The PDK used here is IHP SG13G2 with a modified .lib file: the timing, capacitance and power values were changed, while the .lef, .gds and wire RC files are unchanged. All results below are for the modified .lib, and differ from what the original PDK gives.

**config.mk**
```make
export PLATFORM = ihp-sg13g2
export DESIGN_NAME = x68_line_writer
export DESIGN_NICKNAME = d
export VERILOG_FILES = /design/src/rtl/x68_line_writer.sv
export SDC_FILE = /design/constraint.sdc
export NUM_CORES = 1
export LEC_CHECK = 0
export BUFFER_PORTS_ARGS = -buffer_cell sg13g2_buf_1
export CAP_MARGIN = 30
export CORE_MARGIN = 20
export CORE_UTILIZATION = 40
export CTS_CLUSTER_DIAMETER = 30
export DETAILED_ROUTE_END_ITERATION = 8
export GPL_ROUTABILITY_DRIVEN = 0
export LIB_FILES = /design/modified/sg13g2_stdcell_typ_1p20V_25C.lib
export PLACE_DENSITY = 0.74
export SYNTH_ARGS = -nofsm -noshare
export SYNTH_HDL_FRONTEND = slang
export SYNTH_SLANG_ARGS = --single-unit
export TNS_END_PERCENT = 100
```
**constraint.sdc**
```tcl
create_clock -name gclk -period 1.9 [get_ports gclk]
set_input_delay 0.095 -clock gclk [delete_from_list [all_inputs] [get_ports gclk]]
set_output_delay 0.095 -clock gclk [all_outputs]
set_load 0.005 [all_outputs]
```
**src/rtl/x68_line_writer.sv**
```systemverilog
// x68_line_writer: fills one bank of the ping-pong line RAM per line start, from the compositor or with zeros
module x68_line_writer #(
    parameter int ADDR_W = 10,
    parameter int DATA_W = 16
) (
    input  logic              gclk,
    input  logic              rstn,
    input  logic              hcomp,
    input  logic              lramsel,
    input  logic              line_active,
    input  logic [9:0]        next_line,
    input  logic [ADDR_W-1:0] hdisp_words,
    output logic              line_req,
    output logic [9:0]        req_line,
    input  logic              src_valid,
    input  logic [DATA_W-1:0] src_data,
    output logic              src_ready,
    output logic              wr_en,
    output logic              wr_bank,
    output logic [ADDR_W-1:0] wr_addr,
    output logic [DATA_W-1:0] wr_data,
    output logic              busy,
    output logic              overrun,
    input  logic              ovr_clr
);

    typedef enum logic [1:0] {IDLE, REQ, FILL, CLEAR} state_t;

    localparam logic [ADDR_W-1:0] ONE = {{(ADDR_W-1){1'b0}}, 1'b1};

    state_t            state;
    logic              bank;
    logic [ADDR_W-1:0] last;
    logic [ADDR_W-1:0] cnt;
    logic [9:0]        line;
    logic              hs;
    logic              at_last;

    assign hs      = src_valid && state == FILL;
    assign at_last = cnt == last;

    // Write port is combinational so an accepted pixel lands in the RAM in its handshake cycle
    always_comb begin
        src_ready = state == FILL;
        wr_en     = hs || state == CLEAR;
        wr_bank   = bank;
        wr_addr   = cnt;
        wr_data   = state == FILL ? src_data : '0;
        line_req  = state == REQ;
        req_line  = line;
        busy      = state != IDLE;
    end

    // Line sequencer: a line start always re-captures and restarts, abandoning any unfinished line
    always_ff @(posedge gclk or negedge rstn) begin
        if (!rstn) begin
            state   <= IDLE;
            bank    <= 1'b0;
            last    <= '0;
            cnt     <= '0;
            line    <= '0;
            overrun <= 1'b0;
        end else begin
            if (ovr_clr)
                overrun <= 1'b0;
            if (hcomp && state != IDLE)
                overrun <= 1'b1;
            if (hcomp) begin
                bank  <= lramsel;
                last  <= hdisp_words - ONE;
                line  <= next_line;
                cnt   <= '0;
                state <= line_active ? REQ : CLEAR;
            end else begin
                case (state)
                    REQ: state <= FILL;
                    FILL: if (hs) begin
                        cnt   <= cnt + ONE;
                        state <= at_last ? IDLE : FILL;
                    end
                    CLEAR: begin
                        cnt   <= cnt + ONE;
                        state <= at_last ? IDLE : CLEAR;
                    end
                    default: state <= IDLE;
                endcase
            end
        end
    end

endmodule
```
**ihp-sg13g2_excerpts/config.mk**
```make
# From ihp-sg13g2/config.mk (excerpt)
# The design's config.mk overrides what is set with ?=.
export DONT_USE_CELLS += \
sg13g2_lgcp_1 \
sg13g2_sighold \
sg13g2_slgcp_1 \
sg13g2_dfrbp_2
export CORE_MARGIN ?= 17.5
export PLACE_DENSITY ?= 0.65
export MIN_ROUTING_LAYER    ?= Metal2
export MAX_ROUTING_LAYER    ?= Metal5
```
**ihp-sg13g2_excerpts/tech.lef**
```lef
# From ihp-sg13g2/lef/sg13g2_tech.lef (excerpt)
LAYER Metal1
  TYPE ROUTING ;
  DIRECTION HORIZONTAL ;
  PITCH 0.42 ;
  WIDTH 0.16 ;
END Metal1
LAYER Metal2
  TYPE ROUTING ;
  DIRECTION VERTICAL ;
  PITCH 0.48 ;
  WIDTH 0.20 ;
END Metal2
LAYER Metal3
  TYPE ROUTING ;
  DIRECTION HORIZONTAL ;
  PITCH 0.42 ;
  WIDTH 0.20 ;
END Metal3
LAYER Metal4
  TYPE ROUTING ;
  DIRECTION VERTICAL ;
  PITCH 0.48 ;
  WIDTH 0.20 ;
END Metal4
LAYER Metal5
  TYPE ROUTING ;
  DIRECTION HORIZONTAL ;
  PITCH 0.42 ;
  WIDTH 0.20 ;
END Metal5
# From ihp-sg13g2/lef/sg13g2_stdcell.lef (excerpt)
SITE CoreSite
  CLASS CORE ;
  SIZE 0.48 BY 3.78 ;
END CoreSite
```
**ihp-sg13g2_excerpts/setRC.tcl**
```tcl
# From ihp-sg13g2/setRC.tcl (excerpt)
# Resistance in kohm and capacitance in pF, per um of wire. Final timing uses extracted values instead.
set_layer_rc -layer Metal2 -resistance 2.53519E-03 -capacitance 1.69121E-04
set_layer_rc -layer Metal3 -resistance 1.54329E-03 -capacitance 1.82832E-04
set_layer_rc -layer Metal4 -resistance 6.31424E-04 -capacitance 1.66454E-04
set_layer_rc -layer Metal5 -resistance 6.84051E-04 -capacitance 8.57431E-05
set_wire_rc -signal -resistance 2.07259E-03 -capacitance 1.73072E-04
set_wire_rc -clock -resistance 2.48603E-03 -capacitance 1.44812E-04
```
**ihp-sg13g2_excerpts/modified/cells.lib**
```liberty
/* Modified .lib (not the original IHP SG13G2 values) */
/* Excerpt of the modified library that the flow read. It holds, for a selection of cell families,
   the type with the most instances after synthesis of run 1. Some cells of the worst setup path
   after layout of run 1 are included. Some of that path's arcs have their delay table, with only
   the index points near the path's slews and loads. The other tables are samples, cut to their
   first index points. Everything else is left out. */
/* /design/modified/sg13g2_stdcell_typ_1p20V_25C.lib (modified) */
library (sg13g2_stdcell_typ_1p20V_25C) {
  delay_model : table_lookup;
  capacitive_load_unit (1,pf);
  leakage_power_unit : "1pW";
  time_unit : "1ns";
  voltage_unit : "1V";
  input_threshold_pct_fall : 50;
  input_threshold_pct_rise : 50;
  nom_voltage : 1.2;
  output_threshold_pct_fall : 50;
  output_threshold_pct_rise : 50;
  slew_lower_threshold_pct_fall : 20;
  slew_lower_threshold_pct_rise : 20;
  slew_upper_threshold_pct_fall : 80;
  slew_upper_threshold_pct_rise : 80;
  power_lut_template (POWER_7x7ds1) {
    variable_1 : input_transition_time;
    variable_2 : total_output_net_capacitance;
  }
  lu_table_template (TIMING_DELAY_7x7ds1) {
    variable_1 : input_net_transition;
    variable_2 : total_output_net_capacitance;
  }
  power_lut_template (passive_POWER_7x1ds1) {
    variable_1 : input_transition_time;
  }
  cell (sg13g2_a21oi_1) {
    area : 9.072;
    cell_leakage_power : 128.214;
    pin (Y) {
      direction : "output";
      function : "!((A1*A2)+B1)";
      timing () {
        related_pin : "A1";
        timing_sense : negative_unate;
        timing_type : combinational;
        cell_rise (TIMING_DELAY_7x7ds1) {
          index_1 ("0.0186, 0.0966");
          index_2 ("0.001, 0.0234, 0.039");
          values ( \
            "0.0778709, 0.296647, 0.446102", \
            "0.120595, 0.350529, 0.500688" \
          );
        }
      }
    }
    pin (A1) {
      direction : "input";
      capacitance : 0.00334545;
    }
    pin (A2) {
      direction : "input";
      capacitance : 0.00338493;
    }
    pin (B1) {
      direction : "input";
      capacitance : 0.0031949;
    }
  }
  cell (sg13g2_and2_1) {
    area : 9.072;
    cell_leakage_power : 176.141;
    pin (X) {
      direction : "output";
      function : "(A*B)";
      timing () {
        related_pin : "B";
        timing_sense : positive_unate;
        timing_type : combinational;
        cell_rise (TIMING_DELAY_7x7ds1) {
          index_1 ("0.0186, 0.0966");
          index_2 ("0.001, 0.0234, 0.039");
          values ( \
            "0.0942497, 0.18581, 0.243785", \
            "0.13537, 0.227981, 0.28603" \
          );
        }
      }
    }
    pin (A) {
      direction : "input";
      capacitance : 0.00213575;
    }
    pin (B) {
      direction : "input";
      capacitance : 0.00213034;
    }
  }
  cell (sg13g2_buf_1) {
    area : 7.2576;
    cell_leakage_power : 265.864;
    pin (X) {
      direction : "output";
      function : "A";
      timing () {
        related_pin : "A";
        timing_sense : positive_unate;
        timing_type : combinational;
        cell_rise (TIMING_DELAY_7x7ds1) {
          index_1 ("0.0186, 0.0966");
          index_2 ("0.001, 0.0234");
          values ( \
            "0.0785274, 0.182198", \
            "0.131099, 0.23578" \
          );
        }
      }
    }
    pin (A) {
      direction : "input";
      capacitance : 0.00192388;
    }
  }
  cell (sg13g2_buf_8) {
    area : 23.5872;
    pin (X) {
      direction : "output";
      function : "A";
      timing () {
        related_pin : "A";
        timing_sense : positive_unate;
        timing_type : combinational;
        cell_rise (TIMING_DELAY_7x7ds1) {
          index_1 ("0.0186, 0.0966, 0.174, 0.3294");
          index_2 ("0.001, 0.1872");
          values ( \
            "0.0882752, 0.203363", \
            "0.148012, 0.264958", \
            "0.186876, 0.306924", \
            "0.243074, 0.370173" \
          );
        }
      }
    }
    pin (A) {
      direction : "input";
      capacitance : 0.00728091;
    }
  }
  cell (sg13g2_dfrbpq_1) {
    area : 48.9888;
    cell_leakage_power : 1097.61;
    pin (Q) {
      direction : "output";
      function : "IQ";
    }
    pin (CLK) {
      direction : "input";
      capacitance : 0.00235423;
      internal_power () {
        rise_power (passive_POWER_7x1ds1) {
          index_1 ("0.0186, 0.0966, 0.174");
          values ( \
            "0.00784323, 0.00756895, 0.0075877" \
          );
        }
      }
    }
    pin (D) {
      direction : "input";
      capacitance : 0.00120668;
    }
    pin (RESET_B) {
      direction : "input";
      capacitance : 0.00432366;
    }
    ff (IQ,IQN) {
      clear : "RESET_B'";
      clocked_on : "CLK";
      next_state : "D";
    }
  }
  cell (sg13g2_dfrbpq_2) {
    area : 50.8032;
    pin (Q) {
      direction : "output";
      function : "IQ";
      timing () {
        related_pin : "CLK";
        timing_sense : non_unate;
        timing_type : rising_edge;
        cell_rise (TIMING_DELAY_7x7ds1) {
          index_1 ("0.0186, 0.0966");
          index_2 ("0.001, 0.0468");
          values ( \
            "0.338308, 0.483275", \
            "0.414157, 0.559106" \
          );
        }
      }
    }
    pin (CLK) {
      direction : "input";
      capacitance : 0.0023622;
    }
    pin (D) {
      direction : "input";
      capacitance : 0.00120979;
    }
    pin (RESET_B) {
      direction : "input";
      capacitance : 0.00436111;
    }
    ff (IQ,IQN) {
      clear : "RESET_B'";
      clocked_on : "CLK";
      next_state : "D";
    }
  }
  cell (sg13g2_inv_1) {
    area : 5.4432;
    cell_leakage_power : 120.336;
    pin (Y) {
      direction : "output";
      function : "!(A)";
      timing () {
        related_pin : "A";
        timing_sense : negative_unate;
        timing_type : combinational;
        cell_rise (TIMING_DELAY_7x7ds1) {
          index_1 ("0.0186, 0.0966, 0.174");
          index_2 ("0.001, 0.0234, 0.039");
          values ( \
            "0.0240607, 0.0993294, 0.14992", \
            "0.0466051, 0.149033, 0.20164", \
            "0.0578674, 0.188405, 0.247147" \
          );
        }
      }
    }
    pin (A) {
      direction : "input";
      capacitance : 0.00309685;
    }
  }
  cell (sg13g2_mux2_1) {
    area : 18.144;
    cell_leakage_power : 379.362;
    pin (X) {
      direction : "output";
      function : "(!S*A0)+(S*A1)";
      timing () {
        related_pin : "A0";
        timing_sense : positive_unate;
        timing_type : combinational;
        cell_rise (TIMING_DELAY_7x7ds1) {
          index_1 ("0.0186, 0.0966");
          index_2 ("0.001, 0.0234, 0.039");
          values ( \
            "0.116644, 0.220909, 0.286447", \
            "0.169077, 0.273834, 0.339514" \
          );
        }
      }
      internal_power () {
        related_pin : "S";
        rise_power (POWER_7x7ds1) {
          index_1 ("0.0186, 0.0966");
          index_2 ("0.001, 0.0234, 0.039");
          values ( \
            "0.0061722, 0.00643101, 0.00644971", \
            "0.00611009, 0.00635578, 0.00639549" \
          );
        }
      }
    }
    pin (A0) {
      direction : "input";
      capacitance : 0.00339227;
    }
    pin (A1) {
      direction : "input";
      capacitance : 0.00351922;
    }
    pin (S) {
      direction : "input";
      capacitance : 0.00616138;
    }
  }
  cell (sg13g2_nand4_1) {
    area : 10.8864;
    cell_leakage_power : 209.699;
    pin (Y) {
      direction : "output";
      function : "!(A*B*C*D)";
      timing () {
        related_pin : "A";
        timing_sense : negative_unate;
        timing_type : combinational;
        cell_rise (TIMING_DELAY_7x7ds1) {
          index_1 ("0.0186, 0.0966, 0.174");
          index_2 ("0.001, 0.0234");
          values ( \
            "0.0351582, 0.117071", \
            "0.0677576, 0.172857", \
            "0.0839424, 0.217344" \
          );
        }
      }
    }
    pin (A) {
      direction : "input";
      capacitance : 0.00338782;
    }
    pin (B) {
      direction : "input";
      capacitance : 0.0035522;
    }
    pin (C) {
      direction : "input";
      capacitance : 0.0035743;
    }
    pin (D) {
      direction : "input";
      capacitance : 0.00353922;
    }
  }
  cell (sg13g2_nor2_1) {
    area : 7.2576;
    cell_leakage_power : 189.895;
    pin (Y) {
      direction : "output";
      function : "!(A+B)";
    }
    pin (A) {
      direction : "input";
      capacitance : 0.00307109;
    }
    pin (B) {
      direction : "input";
      capacitance : 0.00294825;
    }
  }
  cell (sg13g2_nor2b_2) {
    area : 12.7008;
    pin (Y) {
      direction : "output";
      function : "!(A+!B_N)";
      timing () {
        related_pin : "B_N";
        timing_sense : positive_unate;
        timing_type : combinational;
        cell_rise (TIMING_DELAY_7x7ds1) {
          index_1 ("0.0186, 0.0966");
          index_2 ("0.001, 0.0468");
          values ( \
            "0.128834, 0.35093", \
            "0.191198, 0.413488" \
          );
        }
      }
    }
    pin (A) {
      direction : "input";
      capacitance : 0.00572837;
    }
    pin (B_N) {
      direction : "input";
      capacitance : 0.00270727;
    }
  }
  cell (sg13g2_o21ai_1) {
    area : 9.072;
    cell_leakage_power : 159.566;
    pin (Y) {
      direction : "output";
      function : "!((A1+A2)*B1)";
      timing () {
        related_pin : "A1";
        timing_sense : negative_unate;
        timing_type : combinational;
        cell_rise (TIMING_DELAY_7x7ds1) {
          index_1 ("0.0186, 0.0966, 0.174");
          index_2 ("0.001, 0.0234");
          values ( \
            "0.0868939, 0.290715", \
            "0.123953, 0.332842", \
            "0.148049, 0.368895" \
          );
        }
      }
    }
    pin (A1) {
      direction : "input";
      capacitance : 0.00397843;
    }
    pin (A2) {
      direction : "input";
      capacitance : 0.00394191;
    }
    pin (B1) {
      direction : "input";
      capacitance : 0.00378736;
    }
  }
  cell (sg13g2_or4_2) {
    area : 16.3296;
    cell_leakage_power : 192.196;
    pin (X) {
      direction : "output";
      function : "(A+B+C+D)";
      timing () {
        related_pin : "A";
        timing_sense : positive_unate;
        timing_type : combinational;
        cell_rise (TIMING_DELAY_7x7ds1) {
          index_1 ("0.0186, 0.0966");
          index_2 ("0.001, 0.0468");
          values ( \
            "0.148435, 0.292874", \
            "0.235119, 0.380035" \
          );
        }
      }
    }
    pin (A) {
      direction : "input";
      capacitance : 0.00326126;
    }
    pin (B) {
      direction : "input";
      capacitance : 0.00316882;
    }
    pin (C) {
      direction : "input";
      capacitance : 0.00312865;
    }
    pin (D) {
      direction : "input";
      capacitance : 0.00302014;
    }
  }
  cell (sg13g2_xnor2_1) {
    area : 14.5152;
    cell_leakage_power : 422.644;
    pin (Y) {
      direction : "output";
      function : "!(A^B)";
      timing () {
        related_pin : "A";
        timing_sense : non_unate;
        timing_type : combinational;
        cell_rise (TIMING_DELAY_7x7ds1) {
          index_1 ("0.0186, 0.0966, 0.174");
          index_2 ("0.001, 0.0234, 0.039");
          values ( \
            "0.101721, 0.348596, 0.516769", \
            "0.153224, 0.40875, 0.577604", \
            "0.185218, 0.460706, 0.631018" \
          );
        }
      }
      internal_power () {
        related_pin : "B";
        rise_power (POWER_7x7ds1) {
          index_1 ("0.0186, 0.0966");
          index_2 ("0.001, 0.0234");
          values ( \
            "0.00636373, 0.00633728", \
            "0.00609398, 0.0062201" \
          );
        }
      }
    }
    pin (A) {
      direction : "input";
      capacitance : 0.00657749;
    }
    pin (B) {
      direction : "input";
      capacitance : 0.00595332;
    }
  }
}
```
The following results are with the modified .lib, not the original.
# ---- Use of the excerpt's cells after synthesis of run 1
# lib_cell n total_area_um2
set synth_cell_usage {}
lappend synth_cell_usage {dfrbpq_1 34 1665.6}
lappend synth_cell_usage {xnor2_1 22 319.3}
lappend synth_cell_usage {nor2_1 21 152.4}
lappend synth_cell_usage {and2_1 17 154.2}
lappend synth_cell_usage {mux2_1 14 254.0}
lappend synth_cell_usage {a21oi_1 9 81.6}
lappend synth_cell_usage {buf_1 6 43.5}
lappend synth_cell_usage {inv_1 6 32.7}
lappend synth_cell_usage {o21ai_1 5 45.4}
lappend synth_cell_usage {nand4_1 4 43.5}
lappend synth_cell_usage {buf_8 1 23.6}
lappend synth_cell_usage {or4_2 1 16.3}
lappend synth_cell_usage {nor2b_2 1 12.7}
lappend synth_cell_usage {{types not in the excerpt (13)} 33 368.3}
lappend synth_cell_usage {total 174 3213.3}

# ---- Worst setup path after layout of run 1, arc by arc
# With extracted wires. A load is pins plus wire; the timer also models wire resistance, so a delay can differ from the table's value at that load.
dict set report layout_path_start {
  kind {register to output}
  launch_clk_at_ns 0.3588
}
# lib_cell arc edges wire_delay_in_ns in_slew_ns output_load_pF cell_delay_ns
set layout_path_arcs {}
lappend layout_path_arcs {dfrbpq_2 {CLK to Q} {rise to rise} 0.0000 0.0586 0.0223 0.4446}
lappend layout_path_arcs {buf_8 {A to X} {rise to rise} 0.0003 0.1155 0.0139 0.1657}
lappend layout_path_arcs {nor2b_2 {B_N to Y} {rise to rise} 0.0001 0.0396 0.0120 0.1988}
lappend layout_path_arcs {buf_8 {A to X} {rise to rise} 0.0001 0.1202 0.0368 0.1824}
lappend layout_path_arcs {buf_8 {A to X} {rise to rise} 0.0001 0.0553 0.0152 0.1252}
lappend layout_path_arcs {and2_1 {B to X} {rise to rise} 0.0001 0.0358 0.0044 0.1170}
lappend layout_path_arcs {buf_1 {A to X} {rise to rise} 0.0000 0.0414 0.0120 0.1450}
dict set report layout_path_end {
  arrival_ns 1.7384
  t_required_ns 1.8050
  setup_slack_ns 0.0666
}

The following results are with the modified .lib, not the original.
==> run metrics, run 1 <==
status=finished clean; crit-path cells=buf_8, nor2b_2, buf_8, buf_8, and2_1, buf_1; CP endpoint kind=output pin; Final Util=0.5575; CP max stage delay=between 400 and 500 ps; root buffer cell=buf_4; synthesized instance count=about 170; Die Area=16800 um^2; Metal4 GRT Util=0.0005563; sequential area share after synthesis=0.5184; residual DRC count=0; IO Pins=between 80 and 90; number of library cell types mapped by synthesis=26; Leak=about 0.52 uW; Final min period=approximately 1800 ps; Total Wirelength=between 7000 and 8000 um; post-route ant nets=0; Synth warnings=1; Metal2 WL=roughly 4000 um; reg-to-reg slack, setup=110 ps; Rows=23; Initial Util=0.4140; via count=1573; initial antenna violation count=0; Post-Syn Area per Cell=18.47 um^2; Buf/Inv on CP=4; Data arrival, critical path=around 1700 ps; CTS clock-pin slew for the worst setup and hold paths=about 60 ps; Peak VDD IR=~5000 uV; Port Buffers=84; Fillers=about 430; Remaining Overflow, GRT=0; Yosys top cell by area=dfrbpq_1; total length of routed Metal4 wires=79 um; clock skew=about 6 ps; final setup fails=0; clock buffer depth=2; Post-Syn Area=about 3200 um^2; CP top delay family=buffers and inverters; WP depth=6; count leader, synth=dfrbpq_1; crit path to=wr_data[4]; # Taps=0; Slew HR=0.8191; reg2reg end=wr_addr[6]; synthesis-to-layout area growth=34.67%; Primary FF master, synth=dfrbpq_1; pin slew with the least headroom to its limit=453.6 ps; grt Metal2 use=0.1516; slowest CP cell=dfrbpq_2; Metal3 routed WL=3244 um; Final Hold Fails=0; Final Max Tran Viols=0; CTS Buf Count=9; Worst Setup SP=state[1]; final std cells w/o fill=roughly 300; Hold Path Origin=next_line[0]; CTS tree=done; global-route usage over all layers=0.05971; first-pass GRT wire length=about 11000 um; synth top area cells=dfrbpq_1 (52%), xnor2_1 (9.9%), mux2_1 (7.9%); Detailed Place HPWL=slightly below 6000 um; # nets final=around 340; H-tree lvl count=3; routed len/inst=roughly 24 um; critical setup path kind=register to output pin; CP most frequent cell=buf_8; Yosys reg bits=34; critical path fanouts, max=6; Worst R2R Start=state[1]; hold crit path type=primary input to register; R2R depth=5; max frequency=~0.55 GHz; PwrDens=300.5 nW/um^2; share of post-route cells with drive strength above 1=0.1572; RSZ-0062 raised after global routing=true; post-place setup slack=-7.416 ps; Worst-Skew Late Latency=approximately 360 ps; maxcap violations=0; final worst-path cycle share=0.9649; worst setup margin=66.65 ps; Via density=between 5 and 6; TritonCTS Sinks=34; DRT iter0 DRCs=just over 80; Metal3 track demand over resource=0.09428; max-fanout violation count=0; Synth top cells by count=dfrbpq_1 (34), xnor2_1 (22), nor2_1 (21), and2_1 (17), mux2_1 (14); CP required=roughly 1800 ps; CP startpoint kind=register; Antenna diodes=0; cts hold-fix bufs=0; vias in the first global route=around 1600; TritonRoute pass-1 iters=4; maximum number of pins on one net before global-route repair=9; placed cell count=about 280; Chip Height=129.6 um; Synth top area share=0.5184; Die X=129.6 um; core area=7762 um^2; GR peak layer=Metal2; Net Count, Synth=217
[cell type report]
cell class	count	area, um^2	share of cell area
sequential	34	1678	0.3878
clock buffer	15	185.1	0.04277
inverter	6	32.66	0.007547
timing repair buffer	118	963.4	0.2226
multi-input combinational	126	1468	0.3392
[per-layer routing]
layer   vias up  share of wire
Metal5        -              0
Metal1      861              -
Metal3       19           0.44
Metal4        0          0.011
Metal2      693           0.55
[how the worst min path moves through the flow]
stage	depth (start not counted)	end
final	2	req_line[0]
after global routing	2	req_line[0]
after CTS	2	req_line[0]
after detailed placement	2	req_line[0]
after global placement	2	req_line[5]
after floorplan	1	wr_data[0]
[cells in the final DEF (no fill, tap or decap), drive strengths merged]
cell    count
buf       133
nor2b       8
nor2       21
xnor2      22
nor3        8
nand3       1
a221oi      1
nand2       4
nand4       4
a21oi       9
inv         6
mux2       14
xor2        3
a21o        1
or2         1
dfrbpq     34
and2       17
nor4        5
o21ai       5
or4         2
[flip-flops by register name (all words and copies together) (netlist names)]
| register | flops |
|---|---|
| last | 10 |
| req_line | 10 |
| wr_addr | 10 |
| state | 2 |
| overrun | 1 |
| wr_bank | 1 |
[timing repair]
| action | in CTS | in global routing |
|---|---|---|
| resized for setup | 9 | 17 |
| cloned | 0 | 0 |
| setup buffers | 1 | 5 |
| pin swaps | 1 | 7 |
| setup endpoints to repair | 21 | 23 |
[worst reg2reg max path, stage delays in order (launching register included)]
cell and delay [ps]:
dfrbpq_2 440, nand4_1 190, buf_2 220, nor4_1 260, xnor2_1 300, nor2_1 120
[cells by family (layout without fill, tap and decap cells)]
| kind of cell | after synthesis | in the layout | synth area share |
|---|---|---|---|
| AOI/OAI and AO/OA | 16 | 16 | 0.04800 |
| and+or+nand+nor | 71 | 71 | 0.2078 |
| buffers and inverters | 14 | 139 | 0.03388 |
| muxes | 14 | 14 | 0.07905 |
| xor gates and xnor gates | 25 | 25 | 0.1129 |
| DFF | 34 | 34 | 0.5184 |
[through the flow]
| stage | total power [uW] | area [um^2] | setup TNS, ps | hold slack [ps] |
|---|---|---|---|---|
| after floorplan | 819.1 | 3213 | 0 | 267.5 |
| after global placement | 896.7 | 3957 | 0 | 422.7 |
| after detailed placement | 900.4 | 3957 | -7.416 | 426.7 |
| after CTS | 1302 | 4206 | 0 | 24.14 |
| after global routing | 1356 | 4327 | -152.8 | 1.199 |
| final | 1300 | 4327 | 0 | 40.01 |
[where the power goes]
part,internal [uW],switching [uW]
clock,245,154
sequential,715,23.1
combinational,82.9,79.2
total,1040,256
Note: power is estimated with default switching activity, not from simulation.
==> run 2: changes to the inputs <==
--- a/config.mk
+++ b/config.mk
@@ -5,7 +5,7 @@
 export SDC_FILE = /design/constraint.sdc
 export NUM_CORES = 1
 export LEC_CHECK = 0
-export BUFFER_PORTS_ARGS = -buffer_cell sg13g2_buf_1
+export BUFFER_PORTS_ARGS = -buffer_cell sg13g2_buf_2
 export CAP_MARGIN = 30
 export CORE_MARGIN = 20
 export CORE_UTILIZATION = 40
The following results are with the modified .lib, not the original.
==> run metrics, run 2 (synthesized netlist as in run 1, its figures left out) <==
status=finished clean; Worst R2R Start=wr_addr[0]; hold slack=42.15 ps (+2.135 ps); multi-input combinational cell area=1461 um^2 (-0.49%); Hold Path Origin=next_line[0]; CTS clock-pin slew for the worst setup and hold paths=60 ps (about the same); reg-to-reg slack, setup=20 ps (-90 ps); CP startpoint kind=register; Total Wirelength=7278 um (-0.61%); # nets final=339 (+0.30%); TritonRoute pass-1 iters=4 (unchanged); most frequent cells in the layout=buf_2 (92), dfrbpq_1 (32), buf_1 (28), xnor2_1 (22), nor2_1 (21); post-placement cell area=4091 um^2 (+3.4%); clock skew=6.369 ps (+0.4904 ps); max frequency=0.5333 GHz (-2.2%); Fillers=420 (-1.2%); critical setup path kind=register to register; clock buffer depth=2 (unchanged); R2R depth=5 (unchanged); hold crit path type=primary input to register; CP endpoint kind=register; share of post-route cells with drive strength above 1=0.3867 (+0.2295); first-pass GRT wire length=10760 um (-2.7%); # Taps=0 (unchanged); Die X=129.6 um (unchanged); Slew HR=0.8325 (+0.01335); maxcap violations=0 (unchanged); CTS tree=done; routed len/inst=24.26 um (-0.95%); root buffer cell=buf_4; most common cell after layout, fill and taps aside=buf_2; residual DRC count=0 (unchanged); global-route usage over all layers=0.05900 (-0.0007130); maximum number of pins on one net before global-route repair=9 (unchanged); synthesis-to-layout area growth=38.90%; max-fanout violation count=0 (unchanged); final worst-path cycle share=0.9870 (+0.02204); Worst Hold Endpoint=req_line[0]; Chip Height=129.6 um (unchanged); Port Buffers=84 (unchanged); initial antenna violation count=0 (unchanged); Detailed Place HPWL=5792 um (-0.49%); reg2reg end=wr_addr[6]; CTS Buf Count=9 (unchanged); Remaining Overflow, GRT=0 (unchanged); Peak VDD IR=3282 uV (-35%); H-tree lvl count=3 (unchanged); RSZ-0062 raised after global routing=true; Design Area, Final=4463 um^2 (+3.1%); PwrDens=295.2 nW/um^2 (-1.8%); core area=7762 um^2 (unchanged); Final min period=1875 ps (+41.87 ps); Worst-Skew Late Latency=370 ps (about the same); hold path cells=2 (unchanged); final setup fails=0 (unchanged); post-route ant nets=0 (unchanged); Rows=23 (unchanged); via count=1569 (-0.25%); IO Pins=85 (unchanged); Final Max Tran Viols=0 (unchanged); DRT iter0 DRCs=72 (-11%); Leak=0.5155 uW (-0.64%); Final Hold Fails=0 (unchanged); TritonCTS Sinks=34 (unchanged); Antenna diodes=0 (unchanged); Data arrival, critical path=1990 ps (+250 ps); vias in the first global route=1591 (-2.2%); Via density=5.230 (-0.59%); Initial Util=0.4140 (unchanged); pin slew with the least headroom to its limit=420.1 ps (-33.48 ps); CP required=2010 ps (+210 ps); critical path fanouts, max=3 (-3); Die Area=16800 um^2 (unchanged); Reg area=1669 um^2 (-0.54%)
run 2: cell count changes in the layout (fill, tap and decap cells not counted):
| cell | previous run | this run |
|---|---|---|
| nand2_2 | 1 | 0 |
| dfrbpq_2 | 7 | 2 |
| buf_1 | 103 | 28 |
| nor2b_2 | 1 | 2 |
| dfrbpq_1 | 27 | 32 |
| buf_2 | 17 | 92 |
| nor3_2 | 4 | 3 |
| dlygate4sd3_1 | 0 | 1 |
| nand2_1 | 3 | 4 |
| nor2b_1 | 7 | 6 |
| nor3_1 | 4 | 5 |
run 2: worst max-delay path, cell delays in order, from the launching register on:
cell and delay, ps:
dfrbpq_1 470, nand4_1 210, buf_1 180, nor4_1 300, xnor2_1 330, nor2_1 130
run 2: report_power, final:
group / total (uW) / switching, uW / internal, uW
Clock: 403 / 157 / 245
Combinational: 179 / 80.0 / 98.6
Sequential: 736 / 22.0 / 714
run 2: how the worst max path moves through the flow:
stage                     from         end  slack (ps)  cells after the start
finish              wr_addr[0]  wr_addr[6]          20                      5
global route        wr_addr[0]  wr_addr[6]        -130                      5
CTS                   state[1]  wr_data[9]           2                      6
detailed placement  wr_addr[5]    state[1]          30                      4
global placement    wr_addr[5]    state[1]          30                      4
floorplan           wr_addr[3]  wr_addr[9]         120                      4
run 2: what timing repair did:
action / in CTS / in global routing
endpoints found under the hold margin: 0 / 1
pin swaps: 0 / 14
setup endpoints to repair: 13 / 15
resized for setup: 7 / 8
hold buffers: 0 / 1
setup buffers: 1 / 7
run 2: layout make-up:
type,count,share of cell area
Timing Repair Buffer,119,0.2500
Sequential cell,34,0.3740
Clock buffer,15,0.04146
Multi-Input combinational cell,126,0.3272
Inverter,6,0.007317
run 2: metrics by stage:
step	instances	setup TNS (ps)	power [uW]	utilization	worst slack, ps
3_5_place_dp	276	0	916.2	0.5271	30.77
5_1_grt	300	-604.3	1378	0.5750	-129.8
4_1_cts	292	0	1321	0.5580	1.636
3_3_place_gp	276	0	912.2	0.5271	27.67
6_report	300	0	1318	0.5750	24.78
2_1_floorplan	174	0	819.1	-	122.1
run 2: routing by layer:
metal,routed length (um),vias to the layer above,GRT usage
Metal1,-,855,-
Metal2,3664,692,0.1438
Metal3,3447,22,0.09798
Metal4,167,0,0
Metal5,0,-,0
==> run 3: changes to the inputs <==
--- a/config.mk
+++ b/config.mk
@@ -5,15 +5,18 @@
 export SDC_FILE = /design/constraint.sdc
 export NUM_CORES = 1
 export LEC_CHECK = 0
+export ABC_CLOCK_PERIOD_IN_PS = 1900
 export BUFFER_PORTS_ARGS = -buffer_cell sg13g2_buf_2
 export CAP_MARGIN = 30
+export CELL_PAD_IN_SITES_DETAIL_PLACEMENT = 0
+export CELL_PAD_IN_SITES_GLOBAL_PLACEMENT = 1
 export CORE_MARGIN = 20
-export CORE_UTILIZATION = 40
+export CORE_UTILIZATION = 38
 export CTS_CLUSTER_DIAMETER = 30
 export DETAILED_ROUTE_END_ITERATION = 8
 export GPL_ROUTABILITY_DRIVEN = 0
 export LIB_FILES = /design/modified/sg13g2_stdcell_typ_1p20V_25C.lib
-export PLACE_DENSITY = 0.74
+export PLACE_DENSITY = 0.87
 export SYNTH_ARGS = -nofsm -noshare
 export SYNTH_HDL_FRONTEND = slang
 export SYNTH_SLANG_ARGS = --single-unit
The following results are with the modified .lib, not the original.
==> run metrics, run 3 (synthesized netlist as in run 1, its figures left out) <==
status=finished clean; slowest CP cell=dfrbpq_2; global-route usage over all layers=0.05656 (-0.002441); CP startpoint kind=register; CP endpoint kind=output pin; Worst R2R Start=wr_addr[4]; residual DRC count=0 (unchanged); Leak=0.5371 uW (+4.2%); hold slack=22.99 ps (-19.15 ps); most frequent cells in the layout=buf_2 (94), dfrbpq_1 (29), buf_1 (24), xnor2_1 (22), nor2_1 (21); via count=1556 (-0.83%); Detailed Place HPWL=5852 um (+1.0%); routed len/inst=24.05 um (-0.85%); Port Buffers=84 (unchanged); CTS tree=done; Buf/Inv on CP=4 (+3); first-pass GRT wire length=10680 um (-0.67%); Final Hold Fails=0 (unchanged); final setup fails=0 (unchanged); maximum number of pins on one net before global-route repair=9 (unchanged); Worst-Skew Late Latency=370 ps (about the same); max frequency=0.5623 GHz (+5.4%); Final min period=1778 ps (-96.85 ps); maxcap violations=0 (unchanged); Chip Height=132.0 um (+1.8%); CP most frequent cell=buf_8; Data arrival, critical path=1680 ps (-310 ps); H-tree lvl count=3 (unchanged); root buffer cell=buf_4; Rows=23 (unchanged); Total Wirelength=7144 um (-1.8%); Die X=132.0 um (+1.8%); DRT iter0 DRCs=57 (-21%); initial antenna violation count=0 (unchanged); synthesis-to-layout area growth=38.45%; critical setup path kind=register to output pin; vias in the first global route=1622 (+1.9%); critical path fanouts, max=7 (+4); max-fanout violation count=0 (unchanged); CTS clock-pin slew for the worst setup and hold paths=60 ps (about the same); # nets final=336 (-0.88%); final std cells w/o fill=297 (-1.0%); pin slew with the least headroom to its limit=418.7 ps (-1.437 ps); clock buffer depth=2 (unchanged); clock skew=6.991 ps (+0.6215 ps); Remaining Overflow, GRT=0 (unchanged); core area=7971 um^2 (+2.7%); Via density=5.239 (+0.17%); share of post-route cells with drive strength above 1=0.4074 (+0.02074); Final Max Tran Viols=0 (unchanged); Antenna diodes=0 (unchanged); TritonRoute pass-1 iters=4 (unchanged); Worst Setup SP=state[1]; CP top delay family=buffers and inverters; final worst-path cycle share=0.9360 (-0.05097); Peak VDD IR=1855 uV (-43%); Initial Util=0.4031 (-0.01084); CTS Buf Count=9 (unchanged); IO Pins=85 (unchanged); # Taps=0 (unchanged); Slew HR=0.8330 (about the same); TritonCTS Sinks=34 (unchanged); Hold Path Origin=line_active; CP max stage delay=420 ps (-50 ps); Die Area=17410 um^2 (+3.6%); post-route ant nets=0 (unchanged); PwrDens=294.5 nW/um^2 (-0.22%); CP required=1800 ps (-210 ps); most common cell after layout, fill and taps aside=buf_2; hold crit path type=primary input to register; RSZ-0062 raised after global routing=true; crit-path cells=buf_8, nor2b_2, buf_8, buf_16, and2_1, buf_2; placed cell count=279 (+1.1%)
## run 3: cell types whose count changed in the layout (fill, tap and decap cells not counted), sizes merged
cell | before | now
buf | 133 | 130
## run 3: final cells by class
type,count,area (um^2)
Multi-Input combinational cell,126,1475
Fill cell,443,3522
Inverter,6,32.66
Timing Repair Buffer,116,1081
Sequential cell,34,1675
Clock buffer,15,185.1
## run 3: metrics by stage
stage                     instance area (um^2)    util  TNS, ps  total power, uW  setup slack [ps]
after floorplan                           3213       -        0            819.1             122.1
after global placement                    4113  0.5160        0            914.1             69.85
after detailed placement                  4113  0.5160        0            915.6             55.13
after CTS                                 4322  0.5422        0             1313             21.13
after global routing                      4449  0.5582   -5.202             1371            -4.057
final                                     4449  0.5582        0             1310             121.6
## run 3: report_power, final
group / total (uW) / internal (uW) / switching [uW]
combinational: 178 / 97.7 / 80.2
clock: 396 / 245 / 151
sequential: 736 / 715 / 20.9
total: 1310 / 1060 / 252
## run 3: timing repair
action / 4_1_cts / 5_1_grt
resized for setup: 6 / 13
pin swaps: 0 / 6
setup endpoints to repair: 8 / 12
hold buffers: 0 / 1
cloned: 0 / 0
setup buffers: 0 / 2
hold endpoints to repair: 0 / 1
## run 3: layer usage
layer | track usage | routed length, um
Metal4 | 0 | 67
Metal3 | 0.09318 | 3361
Metal2 | 0.1385 | 3715
Metal5 | 0 | 0
## run 3: path summary, 6_finish.rpt
| check | end | slack [ps] | cells after the start |
|---|---|---|---|
| min | state[1] | 20 | 2 |
| min reg2reg | req_line[9] | 630 | 1 |
| min in group asynchronous | req_line[2] | 140 | 1 |
| max reg2reg | wr_addr[7] | 130 | 5 |
| max | wr_data[1] | 120 | 6 |
| max in group asynchronous | last[2] | 1120 | 3 |
